===== src/rtl/exc_pkg.sv =====
// ---------------------------------------------------------------------------
// exc_pkg : shared modes, exception kinds, vector offsets and sequencer states
// Rev 1.0
// ---------------------------------------------------------------------------
`default_nettype none

package exc_pkg;

    localparam logic [4:0] MODE_USR = 5'b10000;
    localparam logic [4:0] MODE_FIQ = 5'b10001;
    localparam logic [4:0] MODE_IRQ = 5'b10010;
    localparam logic [4:0] MODE_SVC = 5'b10011;
    localparam logic [4:0] MODE_ABT = 5'b10111;
    localparam logic [4:0] MODE_UND = 5'b11011;

    // Bit positions inside exc_req / exc_ack
    localparam logic [2:0] EXC_SVC  = 3'd0;
    localparam logic [2:0] EXC_UND  = 3'd1;
    localparam logic [2:0] EXC_PABT = 3'd2;
    localparam logic [2:0] EXC_DABT = 3'd3;
    localparam logic [2:0] EXC_IRQ  = 3'd4;
    localparam logic [2:0] EXC_FIQ  = 3'd5;

    localparam logic [7:0] VEC_UND  = 8'h04;
    localparam logic [7:0] VEC_SVC  = 8'h08;
    localparam logic [7:0] VEC_PABT = 8'h0C;
    localparam logic [7:0] VEC_DABT = 8'h10;
    localparam logic [7:0] VEC_IRQ  = 8'h18;
    localparam logic [7:0] VEC_FIQ  = 8'h1C;

    typedef enum logic [2:0] {
        IDLE    = 3'd0,
        SWITCH  = 3'd1,
        SAVE_LR = 3'd2,
        VECTOR  = 3'd3,
        RET     = 3'd4
    } seq_state_t;

    // Modes a return is allowed to restore
    function automatic logic mode_legal(input logic [4:0] m);
        logic ok;
        case (m[3:0])
            4'b0000, 4'b0001, 4'b0010, 4'b0011, 4'b0110,
            4'b0111, 4'b1010, 4'b1011, 4'b1111: ok = 1'b1;
            default:                            ok = 1'b0;
        endcase
        return m[4] & ok;
    endfunction

endpackage

`default_nettype wire


===== src/rtl/exc_prio_enc.sv =====
// ---------------------------------------------------------------------------
// exc_prio_enc : masks IRQ/FIQ and picks the highest-priority exception
// Rev 1.0
// ---------------------------------------------------------------------------
`default_nettype none

module exc_prio_enc
    import exc_pkg::*;
(
    input  logic [5:0] req,
    input  logic       cpsr_i,
    input  logic       cpsr_f,
    output logic       valid,
    output logic [2:0] kind,
    output logic [4:0] mode,
    output logic [7:0] vec_ofs
);

    logic [5:0] masked;

    always_comb begin
        masked  = req & ~{cpsr_f, cpsr_i, 4'b0000};
        valid   = |masked;
        kind    = EXC_SVC;
        mode    = MODE_SVC;
        vec_ofs = VEC_SVC;
        // dabt outranks fiq so a faulting load is never lost behind an interrupt
        if (masked[EXC_DABT]) begin
            kind = EXC_DABT; mode = MODE_ABT; vec_ofs = VEC_DABT;
        end else if (masked[EXC_FIQ]) begin
            kind = EXC_FIQ;  mode = MODE_FIQ; vec_ofs = VEC_FIQ;
        end else if (masked[EXC_IRQ]) begin
            kind = EXC_IRQ;  mode = MODE_IRQ; vec_ofs = VEC_IRQ;
        end else if (masked[EXC_PABT]) begin
            kind = EXC_PABT; mode = MODE_ABT; vec_ofs = VEC_PABT;
        end else if (masked[EXC_UND]) begin
            kind = EXC_UND;  mode = MODE_UND; vec_ofs = VEC_UND;
        end
    end

endmodule

`default_nettype wire


===== src/rtl/exception_sequencer.sv =====
// ---------------------------------------------------------------------------
// exception_sequencer : drives banked register file through exception entry
// and return. Optional EXC_HIVEC_EN adds the hivec input (high vectors).
// Rev 1.0
// ---------------------------------------------------------------------------
`default_nettype none

module exception_sequencer
    import exc_pkg::*;
#(
    parameter logic [4:0]  RESET_MODE  = 5'b10011,
    parameter logic [31:0] DABT_LR_OFS = 32'd8,
    parameter logic [31:0] EXC_LR_OFS  = 32'd4
) (
    input  logic        clk,
    input  logic        rst,
`ifdef EXC_HIVEC_EN
    input  logic        hivec,
`endif
    input  logic [5:0]  exc_req,
    input  logic        cpsr_i,
    input  logic        cpsr_f,
    input  logic [31:0] cur_pc,
    input  logic        ret_req,
    input  logic [4:0]  ret_mode,
    input  logic [31:0] ret_pc,
    output logic [4:0]  mode_out,
    output logic [3:0]  w_addr,
    output logic [31:0] w_data,
    output logic        write_reg,
    output logic        write_pc,
    output logic [31:0] pc_data,
    output logic        busy,
    output logic [5:0]  exc_ack,
    output logic        ret_ack,
    output logic        ret_err
);

    seq_state_t  state;
    logic [2:0]  kind_q;
    logic [31:0] lr_q;
    logic [31:0] vec_q;

    logic        enc_valid;
    logic [2:0]  enc_kind;
    logic [4:0]  enc_mode;
    logic [7:0]  enc_ofs;
    logic [31:0] vec_base;

    exc_prio_enc u_prio (
        .req     (exc_req),
        .cpsr_i  (cpsr_i),
        .cpsr_f  (cpsr_f),
        .valid   (enc_valid),
        .kind    (enc_kind),
        .mode    (enc_mode),
        .vec_ofs (enc_ofs)
    );

`ifdef EXC_HIVEC_EN
    assign vec_base = hivec ? 32'hFFFF_0000 : 32'h0000_0000;
`else
    assign vec_base = 32'h0000_0000;
`endif

    // Outputs are set on entry to a state so each strobe is valid for the
    // whole cycle the sequencer spends in that state.
    always_ff @(posedge clk) begin
        if (rst) begin
            state     <= IDLE;
            kind_q    <= EXC_SVC;
            lr_q      <= '0;
            vec_q     <= '0;
            mode_out  <= RESET_MODE;
            w_addr    <= '0;
            w_data    <= '0;
            pc_data   <= '0;
            write_reg <= 1'b0;
            write_pc  <= 1'b0;
            busy      <= 1'b0;
            exc_ack   <= '0;
            ret_ack   <= 1'b0;
            ret_err   <= 1'b0;
        end else begin
            write_reg <= 1'b0;
            write_pc  <= 1'b0;
            exc_ack   <= '0;
            ret_ack   <= 1'b0;
            ret_err   <= 1'b0;
            case (state)
                IDLE: begin
                    if (enc_valid) begin
                        kind_q   <= enc_kind;
                        lr_q     <= cur_pc + ((enc_kind == EXC_DABT) ? DABT_LR_OFS : EXC_LR_OFS);
                        vec_q    <= vec_base + {24'd0, enc_ofs};
                        mode_out <= enc_mode;
                        busy     <= 1'b1;
                        state    <= SWITCH;
                    end else if (ret_req) begin
                        busy  <= 1'b1;
                        state <= RET;
                        if (mode_legal(ret_mode)) begin
                            mode_out <= ret_mode;
                            write_pc <= 1'b1;
                            pc_data  <= ret_pc;
                            ret_ack  <= 1'b1;
                        end else begin
                            ret_err  <= 1'b1;
                        end
                    end
                end
                SWITCH: begin
                    write_reg <= 1'b1;
                    w_addr    <= 4'd14;
                    w_data    <= lr_q;
                    state     <= SAVE_LR;
                end
                SAVE_LR: begin
                    write_pc <= 1'b1;
                    pc_data  <= vec_q;
                    exc_ack  <= 6'b000001 << kind_q;
                    state    <= VECTOR;
                end
                VECTOR, RET: begin
                    busy  <= 1'b0;
                    state <= IDLE;
                end
                default: begin
                    busy  <= 1'b0;
                    state <= IDLE;
                end
            endcase
        end
    end

endmodule

`default_nettype wire

===== config.mk =====
export PLATFORM = ihp-sg13g2
export DESIGN_NAME = exception_sequencer
export DESIGN_NICKNAME = d
export VERILOG_FILES = /design/src/rtl/exc_pkg.sv /design/src/rtl/exc_prio_enc.sv /design/src/rtl/exception_sequencer.sv
export SDC_FILE = /design/constraint.sdc
export NUM_CORES = 1
export LEC_CHECK = 0
export ABC_AREA = 1
export BUFFER_PORTS_ARGS = -buffer_cell sg13g2_buf_2
export CELL_PAD_IN_SITES_DETAIL_PLACEMENT = 1
export CELL_PAD_IN_SITES_GLOBAL_PLACEMENT = 1
export CORE_MARGIN = 20
export CORE_UTILIZATION = 38
export CTS_BUF_LIST = sg13g2_buf_16
export CTS_CLUSTER_DIAMETER = 200
export DETAILED_ROUTE_END_ITERATION = 10
export HOLD_SLACK_MARGIN = 0.05
export PLACE_DENSITY_LB_ADDON = 0.1
export RECOVER_POWER = 100
export SYNTH_ARGS = -nofsm -noshare
export SYNTH_HDL_FRONTEND = slang
export SYNTH_SLANG_ARGS = --single-unit

===== constraint.sdc =====
create_clock -name clk -period 2.1 [get_ports clk]
set_input_delay 0.105 -clock clk [delete_from_list [all_inputs] [get_ports clk]]
set_output_delay 0.105 -clock clk [all_outputs]
set_load 0.01 [all_outputs]

===== ihp-sg13g2_excerpts/config.mk =====
# Excerpt of ihp-sg13g2/config.mk
# A value set with ?= is a default, which the design's own settings replace.
export DONT_USE_CELLS += \
sg13g2_lgcp_1 \
sg13g2_sighold \
sg13g2_slgcp_1 \
sg13g2_dfrbp_2
export CORE_MARGIN ?= 17.5
export PLACE_DENSITY ?= 0.65
export MIN_ROUTING_LAYER    ?= Metal2
export MAX_ROUTING_LAYER    ?= Metal5

===== ihp-sg13g2_excerpts/tech.lef =====
# Excerpt of ihp-sg13g2/lef/sg13g2_tech.lef
LAYER Metal2
  TYPE ROUTING ;
  DIRECTION VERTICAL ;
  PITCH 0.48 ;
  WIDTH 0.20 ;
END Metal2
LAYER Metal3
  TYPE ROUTING ;
  DIRECTION HORIZONTAL ;
  PITCH 0.42 ;
  WIDTH 0.20 ;
END Metal3
LAYER Metal4
  TYPE ROUTING ;
  DIRECTION VERTICAL ;
  PITCH 0.48 ;
  WIDTH 0.20 ;
END Metal4
LAYER Metal5
  TYPE ROUTING ;
  DIRECTION HORIZONTAL ;
  PITCH 0.42 ;
  WIDTH 0.20 ;
END Metal5
# Excerpt of ihp-sg13g2/lef/sg13g2_stdcell.lef
SITE CoreSite
  CLASS CORE ;
  SIZE 0.48 BY 3.78 ;
END CoreSite

===== ihp-sg13g2_excerpts/setRC.tcl =====
# Excerpt of ihp-sg13g2/setRC.tcl
# kohm/um and pF/um, for estimates until the routed wires are extracted.
set_layer_rc -layer Metal2 -resistance 2.53519E-03 -capacitance 1.69121E-04
set_layer_rc -layer Metal3 -resistance 1.54329E-03 -capacitance 1.82832E-04
set_layer_rc -layer Metal4 -resistance 6.31424E-04 -capacitance 1.66454E-04
set_layer_rc -layer Metal5 -resistance 6.84051E-04 -capacitance 8.57431E-05
set_wire_rc -signal -resistance 2.07259E-03 -capacitance 1.73072E-04
set_wire_rc -clock -resistance 2.48603E-03 -capacitance 1.44812E-04

===== ihp-sg13g2_excerpts/cells.lib =====
/* Parts of the Liberty data used for synthesis and timing (excerpt, values as in the source). It
   holds, for a selection of cell families, the type with the most instances after synthesis (run
   1). Some cells of the worst setup path after layout (run 1) are included. Some of that path's
   arcs have their delay table, with only the index points near the path's slews and loads. The
   other tables are samples, cut to their first index points. Other cells, attributes and tables are
   omitted. */
/* ihp-sg13g2/lib/sg13g2_stdcell_typ_1p20V_25C.lib */
library (sg13g2_stdcell_typ_1p20V_25C) {
  delay_model : table_lookup;
  capacitive_load_unit (1,pf);
  leakage_power_unit : "1pW";
  time_unit : "1ns";
  voltage_unit : "1V";
  input_threshold_pct_fall : 50;
  input_threshold_pct_rise : 50;
  nom_temperature : 25;
  nom_voltage : 1.2;
  output_threshold_pct_fall : 50;
  output_threshold_pct_rise : 50;
  slew_lower_threshold_pct_fall : 20;
  slew_lower_threshold_pct_rise : 20;
  slew_upper_threshold_pct_fall : 80;
  slew_upper_threshold_pct_rise : 80;
  operating_conditions (sg13g2_stdcell_typ_1p20V_25C) {
    process : 1;
    temperature : 25;
    voltage : 1.2;
  }
  lu_table_template (TIMING_DELAY_7x7ds1) {
    variable_1 : input_net_transition;
    variable_2 : total_output_net_capacitance;
  }
  power_lut_template (passive_POWER_7x1ds1) {
    variable_1 : input_transition_time;
  }
  cell (sg13g2_a21oi_1) {
    area : 9.072;
    cell_leakage_power : 114.477;
    pin (Y) {
      direction : "output";
      function : "!((A1*A2)+B1)";
    }
    pin (A1) {
      direction : "input";
      capacitance : 0.00301392;
    }
    pin (A2) {
      direction : "input";
      capacitance : 0.00304949;
    }
    pin (B1) {
      direction : "input";
      capacitance : 0.00287829;
    }
  }
  cell (sg13g2_buf_2) {
    area : 9.072;
    pin (X) {
      direction : "output";
      function : "A";
      timing () {
        related_pin : "A";
        timing_sense : positive_unate;
        timing_type : combinational;
        cell_fall (TIMING_DELAY_7x7ds1) {
          index_1 ("0.0186, 0.0966, 0.174");
          index_2 ("0.001, 0.0468, 0.078");
          values ( \
            "0.0610477, 0.122568, 0.157706", \
            "0.0973287, 0.160149, 0.195372", \
            "0.121182, 0.185907, 0.221283" \
          );
        }
      }
    }
    pin (A) {
      direction : "input";
      capacitance : 0.00261926;
    }
  }
  cell (sg13g2_dfrbpq_1) {
    area : 48.9888;
    cell_leakage_power : 510.516;
    pin (Q) {
      direction : "output";
      function : "IQ";
    }
    pin (CLK) {
      direction : "input";
      capacitance : 0.00276968;
      internal_power () {
        rise_power (passive_POWER_7x1ds1) {
          index_1 ("0.0186, 0.0966");
          values ( \
            "0.0110468, 0.0106605" \
          );
        }
      }
    }
    pin (D) {
      direction : "input";
      capacitance : 0.00141962;
    }
    pin (RESET_B) {
      direction : "input";
      capacitance : 0.00508666;
    }
    ff (IQ,IQN) {
      clear : "RESET_B'";
      clocked_on : "CLK";
      next_state : "D";
    }
  }
  cell (sg13g2_nand2_1) {
    area : 7.2576;
    cell_leakage_power : 81.2456;
    pin (Y) {
      direction : "output";
      function : "!(A*B)";
      timing () {
        related_pin : "A";
        timing_sense : negative_unate;
        timing_type : combinational;
        cell_rise (TIMING_DELAY_7x7ds1) {
          index_1 ("0.0186, 0.0966");
          index_2 ("0.001, 0.0234");
          values ( \
            "0.022718, 0.0868603", \
            "0.0437056, 0.129513" \
          );
        }
      }
    }
    pin (A) {
      direction : "input";
      capacitance : 0.00288593;
    }
    pin (B) {
      direction : "input";
      capacitance : 0.00297812;
    }
  }
  cell (sg13g2_nand2_2) {
    area : 10.8864;
    pin (Y) {
      direction : "output";
      function : "!(A*B)";
      timing () {
        related_pin : "A";
        timing_sense : negative_unate;
        timing_type : combinational;
        cell_fall (TIMING_DELAY_7x7ds1) {
          index_1 ("0.0186, 0.0966");
          index_2 ("0.001, 0.0468");
          values ( \
            "0.027759, 0.128487", \
            "0.0486642, 0.169885" \
          );
        }
      }
    }
    pin (A) {
      direction : "input";
      capacitance : 0.00559162;
    }
    pin (B) {
      direction : "input";
      capacitance : 0.00571313;
    }
  }
  cell (sg13g2_nor2b_1) {
    area : 9.072;
    pin (Y) {
      direction : "output";
      function : "!(A+!B_N)";
      timing () {
        related_pin : "A";
        timing_sense : negative_unate;
        timing_type : combinational;
        cell_fall (TIMING_DELAY_7x7ds1) {
          index_1 ("0.0186, 0.0966");
          index_2 ("0.001, 0.0234, 0.039");
          values ( \
            "0.0218649, 0.0737125, 0.108211", \
            "0.0430792, 0.119788, 0.157283" \
          );
        }
      }
    }
    pin (A) {
      direction : "input";
      capacitance : 0.00292348;
    }
    pin (B_N) {
      direction : "input";
      capacitance : 0.00226593;
    }
  }
  cell (sg13g2_nor2b_2) {
    area : 12.7008;
    pin (Y) {
      direction : "output";
      function : "!(A+!B_N)";
      timing () {
        related_pin : "A";
        timing_sense : negative_unate;
        timing_type : combinational;
        cell_rise (TIMING_DELAY_7x7ds1) {
          index_1 ("0.0186, 0.0966");
          index_2 ("0.001, 0.0468, 0.078");
          values ( \
            "0.0307219, 0.166918, 0.257092", \
            "0.0513053, 0.202243, 0.292557" \
          );
        }
      }
    }
    pin (A) {
      direction : "input";
      capacitance : 0.00567165;
    }
    pin (B_N) {
      direction : "input";
      capacitance : 0.00268047;
    }
  }
}

# Cells and area after synthesis (run 1), for the excerpt's cell types

Cells by type:

| library cell                  | count | area (um^2) |
|---|---|---|
| dfrbpq_1                      | 122   | 5976.6 |
| a21oi_1                       | 118   | 1070.5 |
| nand2_1                       | 81    | 587.9 |
| nor2b_1                       | 9     | 81.6 |
| nand2_2                       | 2     | 21.8 |
| nor2b_2                       | 1     | 12.7 |
| buf_2                         | 1     | 9.1 |
| types not in the excerpt (23) | 276   | 2376.8 |
| all cells                     | 610   | 10137.0 |

# Cell delays on the worst setup path of the routed design (run 1)

Extracted parasitics: loads include the wires, and delays are computed at the effective capacitance, not at the whole load.

Path kind: in2reg
Arrival at the input port: 0.1050 ns

Arc by arc:

| library cell  | arc  | edges      | wire delay to the input (ns) | input slew (ns) | fanout | load capacitance (pF) | arc delay (ns) |
|---|---|---|---|---|---|---|---|
| dlygate4sd3_1 | A->X | rise->rise | 0.0000                       | 0.0000          | 1      | 0.0051                | 0.3497 |
| buf_2         | A->X | rise->rise | 0.0001                       | 0.0419          | 2      | 0.0116                | 0.0836 |
| nand4_1       | B->Y | rise->fall | 0.0001                       | 0.0352          | 1      | 0.0040                | 0.1011 |
| buf_2         | A->X | fall->fall | 0.0000                       | 0.0902          | 2      | 0.0165                | 0.1154 |
| nor3_2        | C->Y | fall->rise | 0.0004                       | 0.0388          | 3      | 0.0170                | 0.1252 |
| nand4_1       | B->Y | rise->fall | 0.0003                       | 0.1379          | 2      | 0.0086                | 0.1715 |
| nor3_2        | C->Y | fall->rise | 0.0000                       | 0.1404          | 2      | 0.0075                | 0.1094 |
| nand3_1       | C->Y | rise->fall | 0.0001                       | 0.0986          | 2      | 0.0089                | 0.1329 |
| nor3_2        | C->Y | fall->rise | 0.0001                       | 0.0969          | 2      | 0.0073                | 0.0991 |
| nand3_1       | A->Y | rise->fall | 0.0001                       | 0.0913          | 1      | 0.0044                | 0.0896 |
| buf_2         | A->X | fall->fall | 0.0000                       | 0.0703          | 5      | 0.0369                | 0.1334 |
| nor3_2        | B->Y | fall->rise | 0.0010                       | 0.0693          | 4      | 0.0192                | 0.1629 |
| nand3_1       | A->Y | rise->fall | 0.0002                       | 0.1586          | 1      | 0.0049                | 0.1108 |
| nand2_1       | A->Y | fall->rise | 0.0000                       | 0.0852          | 1      | 0.0075                | 0.0646 |
| nand2_2       | A->Y | rise->fall | 0.0001                       | 0.0510          | 1      | 0.0089                | 0.0553 |
| nor2b_2       | A->Y | fall->rise | 0.0001                       | 0.0535          | 1      | 0.0038                | 0.0488 |
| nor2b_1       | A->Y | rise->fall | 0.0000                       | 0.0401          | 1      | 0.0035                | 0.0343 |

Data arrival time: 2.0951 ns
Required time: 2.2666 ns
Path slack: 0.1714 ns

==> summary.md, run 1 <==
| Metric | Value |
|---|---|
| Deepest clock path buffer count | 3 |
| Clock root buffer | sg13g2_buf_16 |
| Fraction of the yosys area taken by sequential cells | 59.0% |
| Synth Register Bits | 122 |
| Buffers on Ports | 162 |
| Maximum clock frequency | 0.519 GHz |
| First DRT Iteration DRCs | 157 |
| Peak VDD IR | 7.18 mV |
| Top cells by area, synth | sg13g2_dfrbpq_1 59%, sg13g2_a21oi_1 11%, sg13g2_o21ai_1 7.2% |
| Number of antenna repair diodes | 0 |
| Starting Density | 39.2% |
| Worst min path class | primary input to register |
| First-pass GRT wire length | 38600 µm |
| Worst Slack Setup Final | 0.171 ns |
| Pins over their fanout limit | 1 |
| TAP cells | 0 |
| Number of max-slew violations in the final report | 0 |
| Endpoint type of the worst setup path | register |
| Number of failing hold endpoints at the final stage | 0 |
| Cell Rows | 42 |
| Die width | 203 µm |
| Buffers and inverters on the worst path | 4 |
| CP Class | primary input to register |
| Critical-path top delay cell | sg13g2_dlygate4sd3_1 |
| First-pass iteration count of the detailed router | 4 |
| Power per cell area | 566 nW/µm² |
| Req. time, crit path | 2.27 ns |
| Most repeated library cell on the critical path | sg13g2_nor3_2 |
| Gate count of the mapped netlist | 610 |
| Total cell area at the placement stage | 12600 µm² |
| Post-Syn Area | 10100 µm² |
| Endpoint arrival time on the critical path | 2.10 ns |
| Share of cells above drive strength 1 | 14.2% |
| Worst path top cell family by delay | simple AND/OR/NAND/NOR gates |
| Mean number of vias per cell | 5.02 |
| Grt total ovfl | 0 |
| Post-CTS clock slew at the launch and capture registers of the worst setup and hold paths | 0.02 ns |
| DRT Wirelength | 25200 µm |
| Post-detailed-route wirelength per cell | 25.0 µm |
| Yosys synthesis warning count | 1 |
| Lkg Pwr | 670 nW |
| Status | complete, but fails checks |
| Critical path peak fanout | 5 |
| Height of the chip | 203 µm |
| Clock network latency to the later pin of the worst-skew pair | 0.28 ns |
| CTS tree | built |
| Antenna violations before repair | 0 |
| Worst clock skew | 0.00327 ns |
| Cell taking the most area after synthesis | sg13g2_dfrbpq_1 |
| Combined flip-flop and latch cell area | 5980 µm² |
| Final critical-path share of the clock period | 91.8% |
| Worst slack after detailed placement | 0.00504 ns |
| Io pins | 164 |
| Area of the die | 41300 µm² |
| Number of nets in the layout | 1085 |
| Number of distinct library cells after synthesis | 30 |
| Total power consumption of the routed design | 8.71 mW |
| Most repeated cell in the gate-level netlist after synthesis | sg13g2_dfrbpq_1 |
| Min Tclk post-route | 1.93 ns |
| Layout area overhead | 51.6% |
| Number of global-route vias before repair | 5606 |
| MaxCap Viol Count | 0 |
| Top-area cell type share of the netlist area | 59.0% |
| Max-slew headroom | 84.2% |
| Area used by multi-input combinational logic | 3420 µm² |
| Cell types with the highest counts after synthesis | 122 x sg13g2_dfrbpq_1, 118 x sg13g2_a21oi_1, 81 x sg13g2_nand2_1 |
| Level count of the clock H-tree | 5 |
| Num CTS Buffers | 49 |
| Final total negative setup slack | 0 ns |
| Smallest hold slack | 0.0645 ns |
| DRC violations left | 0 |
| Average footprint of a synthesized cell | 16.6 µm² |
| Final weighted congestion in routability-driven placement | 0.558 |
| Global-route usage over all layers | 8.15% |
| Launching element type of the critical path | primary input |
| Worst slew pin tran | 0.397 ns |
| Final-report setup violation count | 0 |
| DP Wirelength | 19200 µm |
| Core area | 25800 µm² |
| Crit-path cells | dlygate4sd3_1, buf_2, nand4_1, buf_2, nor3_2, nand4_1, nor3_2, nand3_1, nor3_2, nand3_1, buf_2, nor3_2, nand3_1, nand2_1, nand2_2, nor2b_2, nor2b_1 |
| Via count | 5062 |
| Violations in the final reports | max-fanout violations |
| Largest net degree at the start of global routing | 17 |
| Layout Cell Area excl Fill | 15400 µm² |
| Largest registers | lr_q (32), pc_data (32), w_data (32) |
| Count of antenna-violating nets left after detailed routing | 0 |
| Top_reg_cell synth | sg13g2_dfrbpq_1 |
| Critical path's largest stage delay | 0.35 ns |
| Clock net sink count | 122 |
| Layout filler cell count | 1730 |
what timing repair did:
action | 4_1_cts | 5_1_grt
hold buffers | 42 | 0
endpoints found under the setup margin | 0 | 4
setup buffers | 0 | 3
hold endpoints to repair | 42 | 0
gates resized for setup | 0 | 1
cell type report:
cell class	count	share of cell area (%)
Tie cell	123	5.81
Timing Repair Buffer	262	15.8
Multi-Input combinational cell	374	22.2
Sequential cell	122	38.9
Clock inverter	6	0.212
Inverter	73	2.58
Clock buffer	49	14.5
kinds of logic (layout without fill, tap and decap cells):
group | count (synthesis) | after routing | synth area share (%)
compound gates | 202 | 202 | 18.2
xor+xnor | 20 | 20 | 2.86
buf+inv | 112 | 390 | 7.18
flops | 122 | 122 | 59.0
other cells | 2 | 123 | 0.143
simple gates | 152 | 152 | 12.6
final timing paths:
| kind | start | to | slack (ns) | cells past startpoint |
|---|---|---|---|---|
| max | cur_pc[7] | lr_q[31] | 0.17 | 17 |
| min | cur_pc[21] | lr_q[21] | 0.06 | 3 |
| max reg2reg | state[2] | lr_q[11] | 0.47 | 10 |
| min reg2reg | w_data[0] | w_data[0] | 0.28 | 2 |
layout by cell type (no fill, tap or decap):
master and count:
sg13g2_a21o_1 2, sg13g2_a21oi_1 118, sg13g2_a21oi_2 1, sg13g2_a22oi_1 1
sg13g2_and2_1 1, sg13g2_buf_1 138, sg13g2_buf_16 49, sg13g2_buf_2 82
sg13g2_dfrbpq_1 122, sg13g2_dlygate4sd3_1 42, sg13g2_inv_1 79, sg13g2_nand2_1 81
sg13g2_nand2_2 2, sg13g2_nand2b_1 6, sg13g2_nand3_1 10, sg13g2_nand3b_1 3
sg13g2_nand4_1 3, sg13g2_nor2_1 18, sg13g2_nor2_2 2, sg13g2_nor2b_1 9
sg13g2_nor2b_2 1, sg13g2_nor3_1 7, sg13g2_nor3_2 5, sg13g2_nor4_1 3
sg13g2_nor4_2 1, sg13g2_o21ai_1 80, sg13g2_tiehi 122, sg13g2_tielo 1
sg13g2_xnor2_1 16, sg13g2_xor2_1 4
through the flow:
| stage | util (%) | std cells |
|---|---|---|
| final | 59.5 | 1009 |
| after CTS | 60.0 | 1006 |
| after detailed placement | 48.6 | 909 |
| after global routing | 59.5 | 1009 |
| after floorplan | - | 731 |
| after global placement | 48.6 | 909 |
layer usage:
layer   up-vias  share of wire (%)  wire length [µm]  global-route usage (%)
Metal5        -                  0                 0                       0
Metal4        0               0.41               103                  0.0531
Metal3       24                 42             10700                    12.7
Metal2     2254                 57             14400                    20.7
Metal1     2784                  -                 -                       -
where the power goes:
part           internal [mW]  switching, mW
logic                  0.260          0.427
registers               3.47         0.0843
clock network           3.38           1.08
total                   7.11           1.59
tightest hold or removal path, stage by stage:
cell            delay (ns)
sg13g2_buf_2          0.07
sg13g2_xnor2_1        0.08
sg13g2_a21oi_1        0.05
Note: power is estimated with default switching activity, not from simulation.
==> run 2: changes to the inputs <==
--- a/config.mk
+++ b/config.mk
@@ -8,9 +8,9 @@
 export ABC_AREA = 1
 export BUFFER_PORTS_ARGS = -buffer_cell sg13g2_buf_2
 export CELL_PAD_IN_SITES_DETAIL_PLACEMENT = 1
-export CELL_PAD_IN_SITES_GLOBAL_PLACEMENT = 1
+export CELL_PAD_IN_SITES_GLOBAL_PLACEMENT = 2
 export CORE_MARGIN = 20
-export CORE_UTILIZATION = 38
+export CORE_UTILIZATION = 31
 export CTS_BUF_LIST = sg13g2_buf_16
 export CTS_CLUSTER_DIAMETER = 200
 export DETAILED_ROUTE_END_ITERATION = 10
==> summary.md, run 2 (synthesis gave the netlist of run 1 again) <==
| Metric | Value |
|---|---|
| DRT Wirelength | 24900 µm (-1.3%) |
| Count of antenna-violating nets left after detailed routing | 0 (unchanged) |
| Level count of the clock H-tree | 5 (unchanged) |
| Area of the die | 48800 µm² (+18%) |
| Clock net sink count | 122 (unchanged) |
| Endpoint arrival time on the critical path | 2.01 ns (-0.09 ns) |
| Mean number of vias per cell | 5.00 (-0.40%) |
| TAP cells | 0 (unchanged) |
| Clock root buffer | sg13g2_buf_16 |
| Violations in the final reports | max-fanout violations |
| Lkg Pwr | 1060 nW (+58%) |
| Max-slew headroom | 86.8% (+2.7 points) |
| CTS tree | built |
| Most heavily used metal layer in global routing | Metal2 |
| Die width | 221 µm (+8.6%) |
| Combinational share of power | 7.8% (about the same) |
| Post-detailed-route wirelength per cell | 24.7 µm (-1.1%) |
| Critical-path top delay cell | sg13g2_dlygate4sd3_1 |
| First DRT Iteration DRCs | 113 (-28%) |
| Switching pwr | 1.60 mW (+0.73%) |
| Antenna violations before repair | 0 (unchanged) |
| Global-route usage over all layers | 6.94% (-1.2 points) |
| Internal power | 7.11 mW (about the same) |
| Sequential power share | 40.8% (about the same) |
| Metal2 demand-to-capacity share in global routing | 16.9% (-3.8 points) |
| Peak VDD IR | 6.22 mV (-13%) |
| Critical path peak fanout | 7 (+2) |
| DP Wirelength | 19500 µm (+1.5%) |
| Worst path top cell family by delay | buffers and inverters |
| Final weighted congestion in routability-driven placement | 0.545 (-2.2%) |
| Clock network latency to the later pin of the worst-skew pair | 0.28 ns (about the same) |
| Number of max-slew violations in the final report | 0 (unchanged) |
| Launching element type of the critical path | primary input |
| Maximum clock frequency | 0.541 GHz (+4.3%) |
| Post-CTS clock slew at the launch and capture registers of the worst setup and hold paths | 0.02 ns (about the same) |
| Leading cell type in the layout, fill and taps excluded | sg13g2_buf_1 |
| Power share of the clock group | 51.4% (+0.2 points) |
| Via count | 5032 (-0.59%) |
| Worst reg-to-reg setup slack | 0.34 ns (-0.13 ns) |
| Total power consumption of the routed design | 8.72 mW (+0.13%) |
| Most used cells in the layout excluding fill and tap cells | 138 x sg13g2_buf_1, 122 x sg13g2_dfrbpq_1, 122 x sg13g2_tiehi, 118 x sg13g2_a21oi_1, 82 x sg13g2_nand2_1 |
| Pins over their fanout limit | 1 (unchanged) |
| Core area | 32100 µm² (+24%) |
| First-pass iteration count of the detailed router | 4 (unchanged) |
| Worst slew pin tran | 0.331 ns (-0.0666 ns) |
| Depth of the worst register-to-register path | 10 (unchanged) |
| Capturing point of the worst reg2reg path | lr_q[12] |
| Buffers on Ports | 162 (unchanged) |
| Worst flop-to-flop path startpoint | state[2] |
| Endpoint type of the worst setup path | register |
| Startpoint of the worst hold path | cur_pc[21] |
| Status | complete, but fails checks |
| DRC violations left | 0 (unchanged) |
| Worst clock skew | 0.00365 ns (+0.000382 ns) |
| Largest net degree at the start of global routing | 17 (unchanged) |
| Share of cells above drive strength 1 | 13.9% (-0.27 points) |
| Unrepaired setup endpoints after global routing | no |
| CP Class | primary input to register |
| Number of global-route vias before repair | 5701 (+1.7%) |
| Number of antenna repair diodes | 0 (unchanged) |
| Deepest clock path buffer count | 3 (unchanged) |
| Cell Rows | 47 (+12%) |
| MaxCap Viol Count | 0 (unchanged) |
| Final total negative setup slack | 0 ns (unchanged) |
| Grt total ovfl | 0 (unchanged) |
| Buffers and inverters on the worst path | 6 (+2) |
| Layout Cell Area excl Fill | 15400 µm² (-0.11%) |
| Metal4 Use GR | 0% (-0.053 points) |
| First-pass GRT wire length | 38400 µm (-0.54%) |
| Layout area overhead | 51.5% |
| Number of nets in the layout | 1083 (-0.18%) |
| Power per cell area | 568 nW/µm² (+0.23%) |
| Worst min path class | primary input to register |
| Layout filler cell count | 2216 (+28%) |
| Final-report setup violation count | 0 (unchanged) |
| Critical path's largest stage delay | 0.38 ns (+0.03 ns) |
| Number of failing hold endpoints at the final stage | 0 (unchanged) |
| Instance count along the most critical hold path | 3 (unchanged) |
| Starting Density | 31.6% (-7.6 points) |
| Largest registers | lr_q (32), pc_data (32), w_data (32) |
| GR Util Metal3 | 11.5% (-1.2 points) |
| Total cell area at the placement stage | 12600 µm² (about the same) |
| Final critical-path share of the clock period | 88.1% (-3.8 points) |
| Post CTS Setup Buffer Count | 0 (unchanged) |
| Switching fraction of total power | 18.4% (+0.11 points) |
| Io pins | 164 (unchanged) |
| Req. time, crit path | 2.26 ns (about the same) |
| Hold endpoint | lr_q[21] |
| Crit-path cells | dlygate4sd3_1, buf_1, inv_1, o21ai_1, a21oi_1, nand4_1, nand2_1, inv_2, buf_1, nand2_1, a21oi_1, dlygate4sd3_1 |
| Num CTS Buffers | 49 (unchanged) |
| Min Tclk post-route | 1.85 ns (-0.0788 ns) |
| Height of the chip | 221 µm (+8.6%) |
run 2: changes by cell type in the layout (fill, tap and decap cells not counted), sizes merged:
cell         previous run  this run
buf                   269       266
dlygate4sd3            42        43
run 2: worst max-delay path by stage:
stage / start / end / slack (ns) / depth (start not counted)
final: ret_mode[2] / pc_data[12] / 0.25 / 12
after global routing: exc_req[3] / lr_q[26] / 0.04 / 16
after CTS: state[2] / pc_data[12] / 0.1 / 10
after detailed placement: exc_req[3] / lr_q[31] / 0.02 / 17
after global placement: exc_req[3] / lr_q[31] / 0.06 / 17
after floorplan: exc_req[3] / lr_q[31] / 0.05 / 17
run 2: power groups by stage:
| stage | logic, mW | clock network [mW] | registers [mW] |
|---|---|---|---|
| 2_1_floorplan | 0.354 | 0 | 3.58 |
| 3_3_place_gp | 0.663 | 0 | 3.58 |
| 3_5_place_dp | 0.671 | 0 | 3.59 |
| 4_1_cts | 0.721 | 4.54 | 3.57 |
| 5_1_grt | 0.781 | 4.66 | 3.58 |
| 6_report | 0.678 | 4.48 | 3.56 |
run 2: what timing repair did:
item                       4_1_cts  5_1_grt
resized for setup                0        4
hold buffers                    43        0
hold endpoints to repair        40        0
setup endpoints to repair        0        3
run 2: area by class of cell:
cell class,instances,area [µm²],area share [%]
flip-flops and latches,122,5980,38.9
multi-input cells,374,3410,22.2
repair buffers,260,2420,15.8
clock buffers,49,2220,14.5
tie cells,123,893,5.81
inverters,73,399,2.60
clock inverters,6,32.7,0.213
run 2: worst reg2reg max path: stages, from the launching register on:
cell and delay, ns:
sg13g2_dfrbpq_1 0.17, sg13g2_nor2_1 0.10, sg13g2_inv_1 0.07, sg13g2_nor2_1 0.17, sg13g2_inv_1 0.10, sg13g2_nor2_1 0.23
sg13g2_buf_1 0.23, sg13g2_buf_1 0.21, sg13g2_buf_1 0.19, sg13g2_o21ai_1 0.08, sg13g2_a21oi_1 0.08
run 2: per-stage QoR:
stage	hold slack, ns	setup slack [ns]	utilization, %	std cells
detailed placement	0.278	0.0157	39.2	909
global route	0.0602	0.0362	47.9	1007
floorplan	0.205	0.0496	-	731
CTS	0.0503	0.0997	48.4	1007
finish	0.0683	0.250	47.9	1007
global placement	0.276	0.0635	39.2	909
run 2: metal layers:
metal	vias to the layer above	routed length [µm]
Metal1	2768	-
Metal2	2244	13500
Metal3	20	11300
Metal4	0	87
Metal5	-	0
==> run 3: changes to the inputs <==
--- a/config.mk
+++ b/config.mk
@@ -15,7 +15,7 @@
 export CTS_CLUSTER_DIAMETER = 200
 export DETAILED_ROUTE_END_ITERATION = 10
 export HOLD_SLACK_MARGIN = 0.05
-export PLACE_DENSITY_LB_ADDON = 0.1
+export PLACE_DENSITY = 0.83
 export RECOVER_POWER = 100
 export SYNTH_ARGS = -nofsm -noshare
 export SYNTH_HDL_FRONTEND = slang
==> summary.md, run 3 (synthesis gave the netlist of run 1 again) <==
| Metric | Value |
|---|---|
| Lkg Pwr | 1050 nW (-0.75%) |
| Internal power | 7.13 mW (+0.17%) |
| Level count of the clock H-tree | 5 (unchanged) |
| Final total negative setup slack | 0 ns (unchanged) |
| Worst clock skew | 0.0113 ns (+0.00765 ns) |
| DRT Wirelength | 24600 µm (-0.95%) |
| Critical-path top delay cell | sg13g2_nor4_1 |
| Number of failing hold endpoints at the final stage | 0 (unchanged) |
| Post-CTS clock slew at the launch and capture registers of the worst setup and hold paths | 0.02 ns (about the same) |
| Layout area overhead | 52.2% |
| Die width | 221 µm (unchanged) |
| Total cell area at the placement stage | 12600 µm² (+0.58%) |
| Most repeated library cell on the critical path | sg13g2_nor3_2 |
| Smallest hold slack | 0.0723 ns (+0.00395 ns) |
| Min Tclk post-route | 1.80 ns (-0.0498 ns) |
| Leading cell type in the layout, fill and taps excluded | sg13g2_buf_1 |
| Deepest clock path buffer count | 3 (unchanged) |
| Switching fraction of total power | 18.3% (-0.058 points) |
| Share of cells above drive strength 1 | 13.4% (-0.54 points) |
| Largest net degree at the start of global routing | 17 (unchanged) |
| Io pins | 164 (unchanged) |
| Clock network latency to the later pin of the worst-skew pair | 0.29 ns (about the same) |
| TAP cells | 0 (unchanged) |
| Final Util | 48.1% (+0.23 points) |
| Hold endpoint | lr_q[21] |
| Worst Slack Setup Final | 0.300 ns (+0.0498 ns) |
| DP Wirelength | 18700 µm (-3.9%) |
| Total of cells resized after clock tree synthesis | 0 (unchanged) |
| Via count | 5115 (+1.6%) |
| Largest registers | lr_q (32), pc_data (32), w_data (32) |
| Final weighted congestion in routability-driven placement | 0.515 (-5.6%) |
| Starting Density | 31.6% (unchanged) |
| Combinational share of power | 8.0% (+0.2 points) |
| Layout Cell Area excl Fill | 15400 µm² (+0.47%) |
| Power per cell area | 566 nW/µm² (-0.37%) |
| Worst reg-to-reg setup slack | 0.48 ns (+0.14 ns) |
| Capturing point of the worst reg2reg path | lr_q[17] |
| Cts hold-fix bufs | 44 (+2.3%) |
| Height of the chip | 221 µm (unchanged) |
| Req. time, crit path | 2.26 ns (about the same) |
| Num CTS Buffers | 49 (unchanged) |
| Maximum clock frequency | 0.556 GHz (+2.8%) |
| Beginning of the critical path | exc_req[3] |
| First-pass iteration count of the detailed router | 4 (unchanged) |
| Core area | 32100 µm² (unchanged) |
| Clock root buffer | sg13g2_buf_16 |
| Final critical-path share of the clock period | 85.7% (-2.4 points) |
| Buffers on Ports | 162 (unchanged) |
| Clock net sink count | 122 (unchanged) |
| Post CTS Setup Buffer Count | 0 (unchanged) |
| Count of antenna-violating nets left after detailed routing | 0 (unchanged) |
| MaxCap Viol Count | 0 (unchanged) |
| Depth of the worst register-to-register path | 9 (-1) |
| Worst slew pin tran | 0.428 ns (+0.0968 ns) |
| CP Class | primary input to register |
| CTS tree | built |
| Critical path peak fanout | 5 (-2) |
| Startpoint of the worst hold path | cur_pc[21] |
| Number of global-route vias before repair | 5656 (-0.79%) |
| Endpoint type of the worst setup path | register |
| Final-report setup violation count | 0 (unchanged) |
| Cell Rows | 47 (unchanged) |
| Post-detailed-route wirelength per cell | 24.2 µm (-2.0%) |
| Worst flop-to-flop path startpoint | state[2] |
| Pins over their fanout limit | 1 (unchanged) |
| Most used cells in the layout excluding fill and tap cells | 148 x sg13g2_buf_1, 122 x sg13g2_dfrbpq_1, 122 x sg13g2_tiehi, 118 x sg13g2_a21oi_1, 82 x sg13g2_nand2_1 |
| Layout filler cell count | 2221 (+0.23%) |
| Number of antenna repair diodes | 0 (unchanged) |
| Endpoint arrival time on the critical path | 1.96 ns (-0.05 ns) |
| Area of the die | 48800 µm² (unchanged) |
| First DRT Iteration DRCs | 172 (+52%) |
| Instance count along the most critical hold path | 3 (unchanged) |
| Antenna violations before repair | 0 (unchanged) |
| First-pass GRT wire length | 37500 µm (-2.4%) |
| Peak VDD IR | 6.47 mV (+4.1%) |
| Mean number of vias per cell | 5.02 (+0.55%) |
| Status | complete, but fails checks |
| Final standard cell count with taps included and fillers excluded | 1018 (+1.1%) |
| Total power consumption of the routed design | 8.73 mW (+0.10%) |
| Worst min path class | primary input to register |
| Unrepaired setup endpoints after global routing | no |
| DRC violations left | 0 (unchanged) |
| Worst path top cell family by delay | simple AND/OR/NAND/NOR gates |
| Crit-path cells | buf_2, nor2_1, nor3_2, nand4_1, buf_1, nor3_2, nand4_1, nor3_2, nand3_1, nor3_2, nand3_1, buf_2, nor4_1, nand3_1, nor2b_2, nor2b_1 |
| Switching pwr | 1.60 mW (-0.21%) |
| Violations in the final reports | max-fanout violations |
| Launching element type of the critical path | primary input |
| Placed Cells | 919 (+1.1%) |
| Number of nets in the layout | 1094 (+1.0%) |
| Power share of the clock group | 51.2% (-0.2 points) |
| Max-slew headroom | 82.9% (-3.9 points) |
| Number of max-slew violations in the final report | 0 (unchanged) |
| Critical path's largest stage delay | 0.21 ns (-0.17 ns) |
| Buffers and inverters on the worst path | 3 (-3) |
| Grt total ovfl | 0 (unchanged) |
| Global-route usage over all layers | 6.81% (-0.13 points) |
| Worst slack after detailed placement | 0.00563 ns (-0.0101 ns) |
| Sequential power share | 40.8% (about the same) |
[run 3: cell type report]
cell class / instances / area [µm²] / area share (%)
clock buffers: 49 / 2220 / 14.4
tie cells: 123 / 893 / 5.79
repair buffers: 271 / 2510 / 16.3
multi-input cells: 374 / 3400 / 22.0
flip-flops and latches: 122 / 5980 / 38.7
inverters: 73 / 397 / 2.58
clock inverters: 6 / 32.7 / 0.212
[run 3: worst register-to-register path, delay by kind of cell, from the launching register on]
kind	cells	stage delay (ns)
flops	1	0.18
simple gates	3	0.54
buf+inv	4	0.59
compound gates	2	0.17
[run 3: power groups by stage]
stage,registers [mW],logic [mW],clock network [mW]
CTS,3.56,0.741,4.52
global placement,3.58,0.676,0
finish,3.56,0.698,4.47
floorplan,3.58,0.354,0
global route,3.58,0.801,4.64
detailed placement,3.58,0.685,0
[run 3: worst max-delay path by stage]
| stage | endpoint | slack, ns | depth (start not counted) |
|---|---|---|---|
| 5_1_grt | lr_q[26] | 0.03 | 17 |
| 6_report | lr_q[31] | 0.30 | 16 |
| 4_1_cts | lr_q[31] | 0.31 | 18 |
| 3_5_place_dp | lr_q[31] | 0.006 | 18 |
| 2_1_floorplan | lr_q[31] | 0.05 | 17 |
| 3_3_place_gp | lr_q[31] | 0.1 | 18 |
[run 3: per-layer routing]
metal | wire, µm | track usage, %
Metal2 | 14100 | 17.7
Metal3 | 10400 | 10.4
Metal4 | 150 | 0
Metal5 | 0 | 0
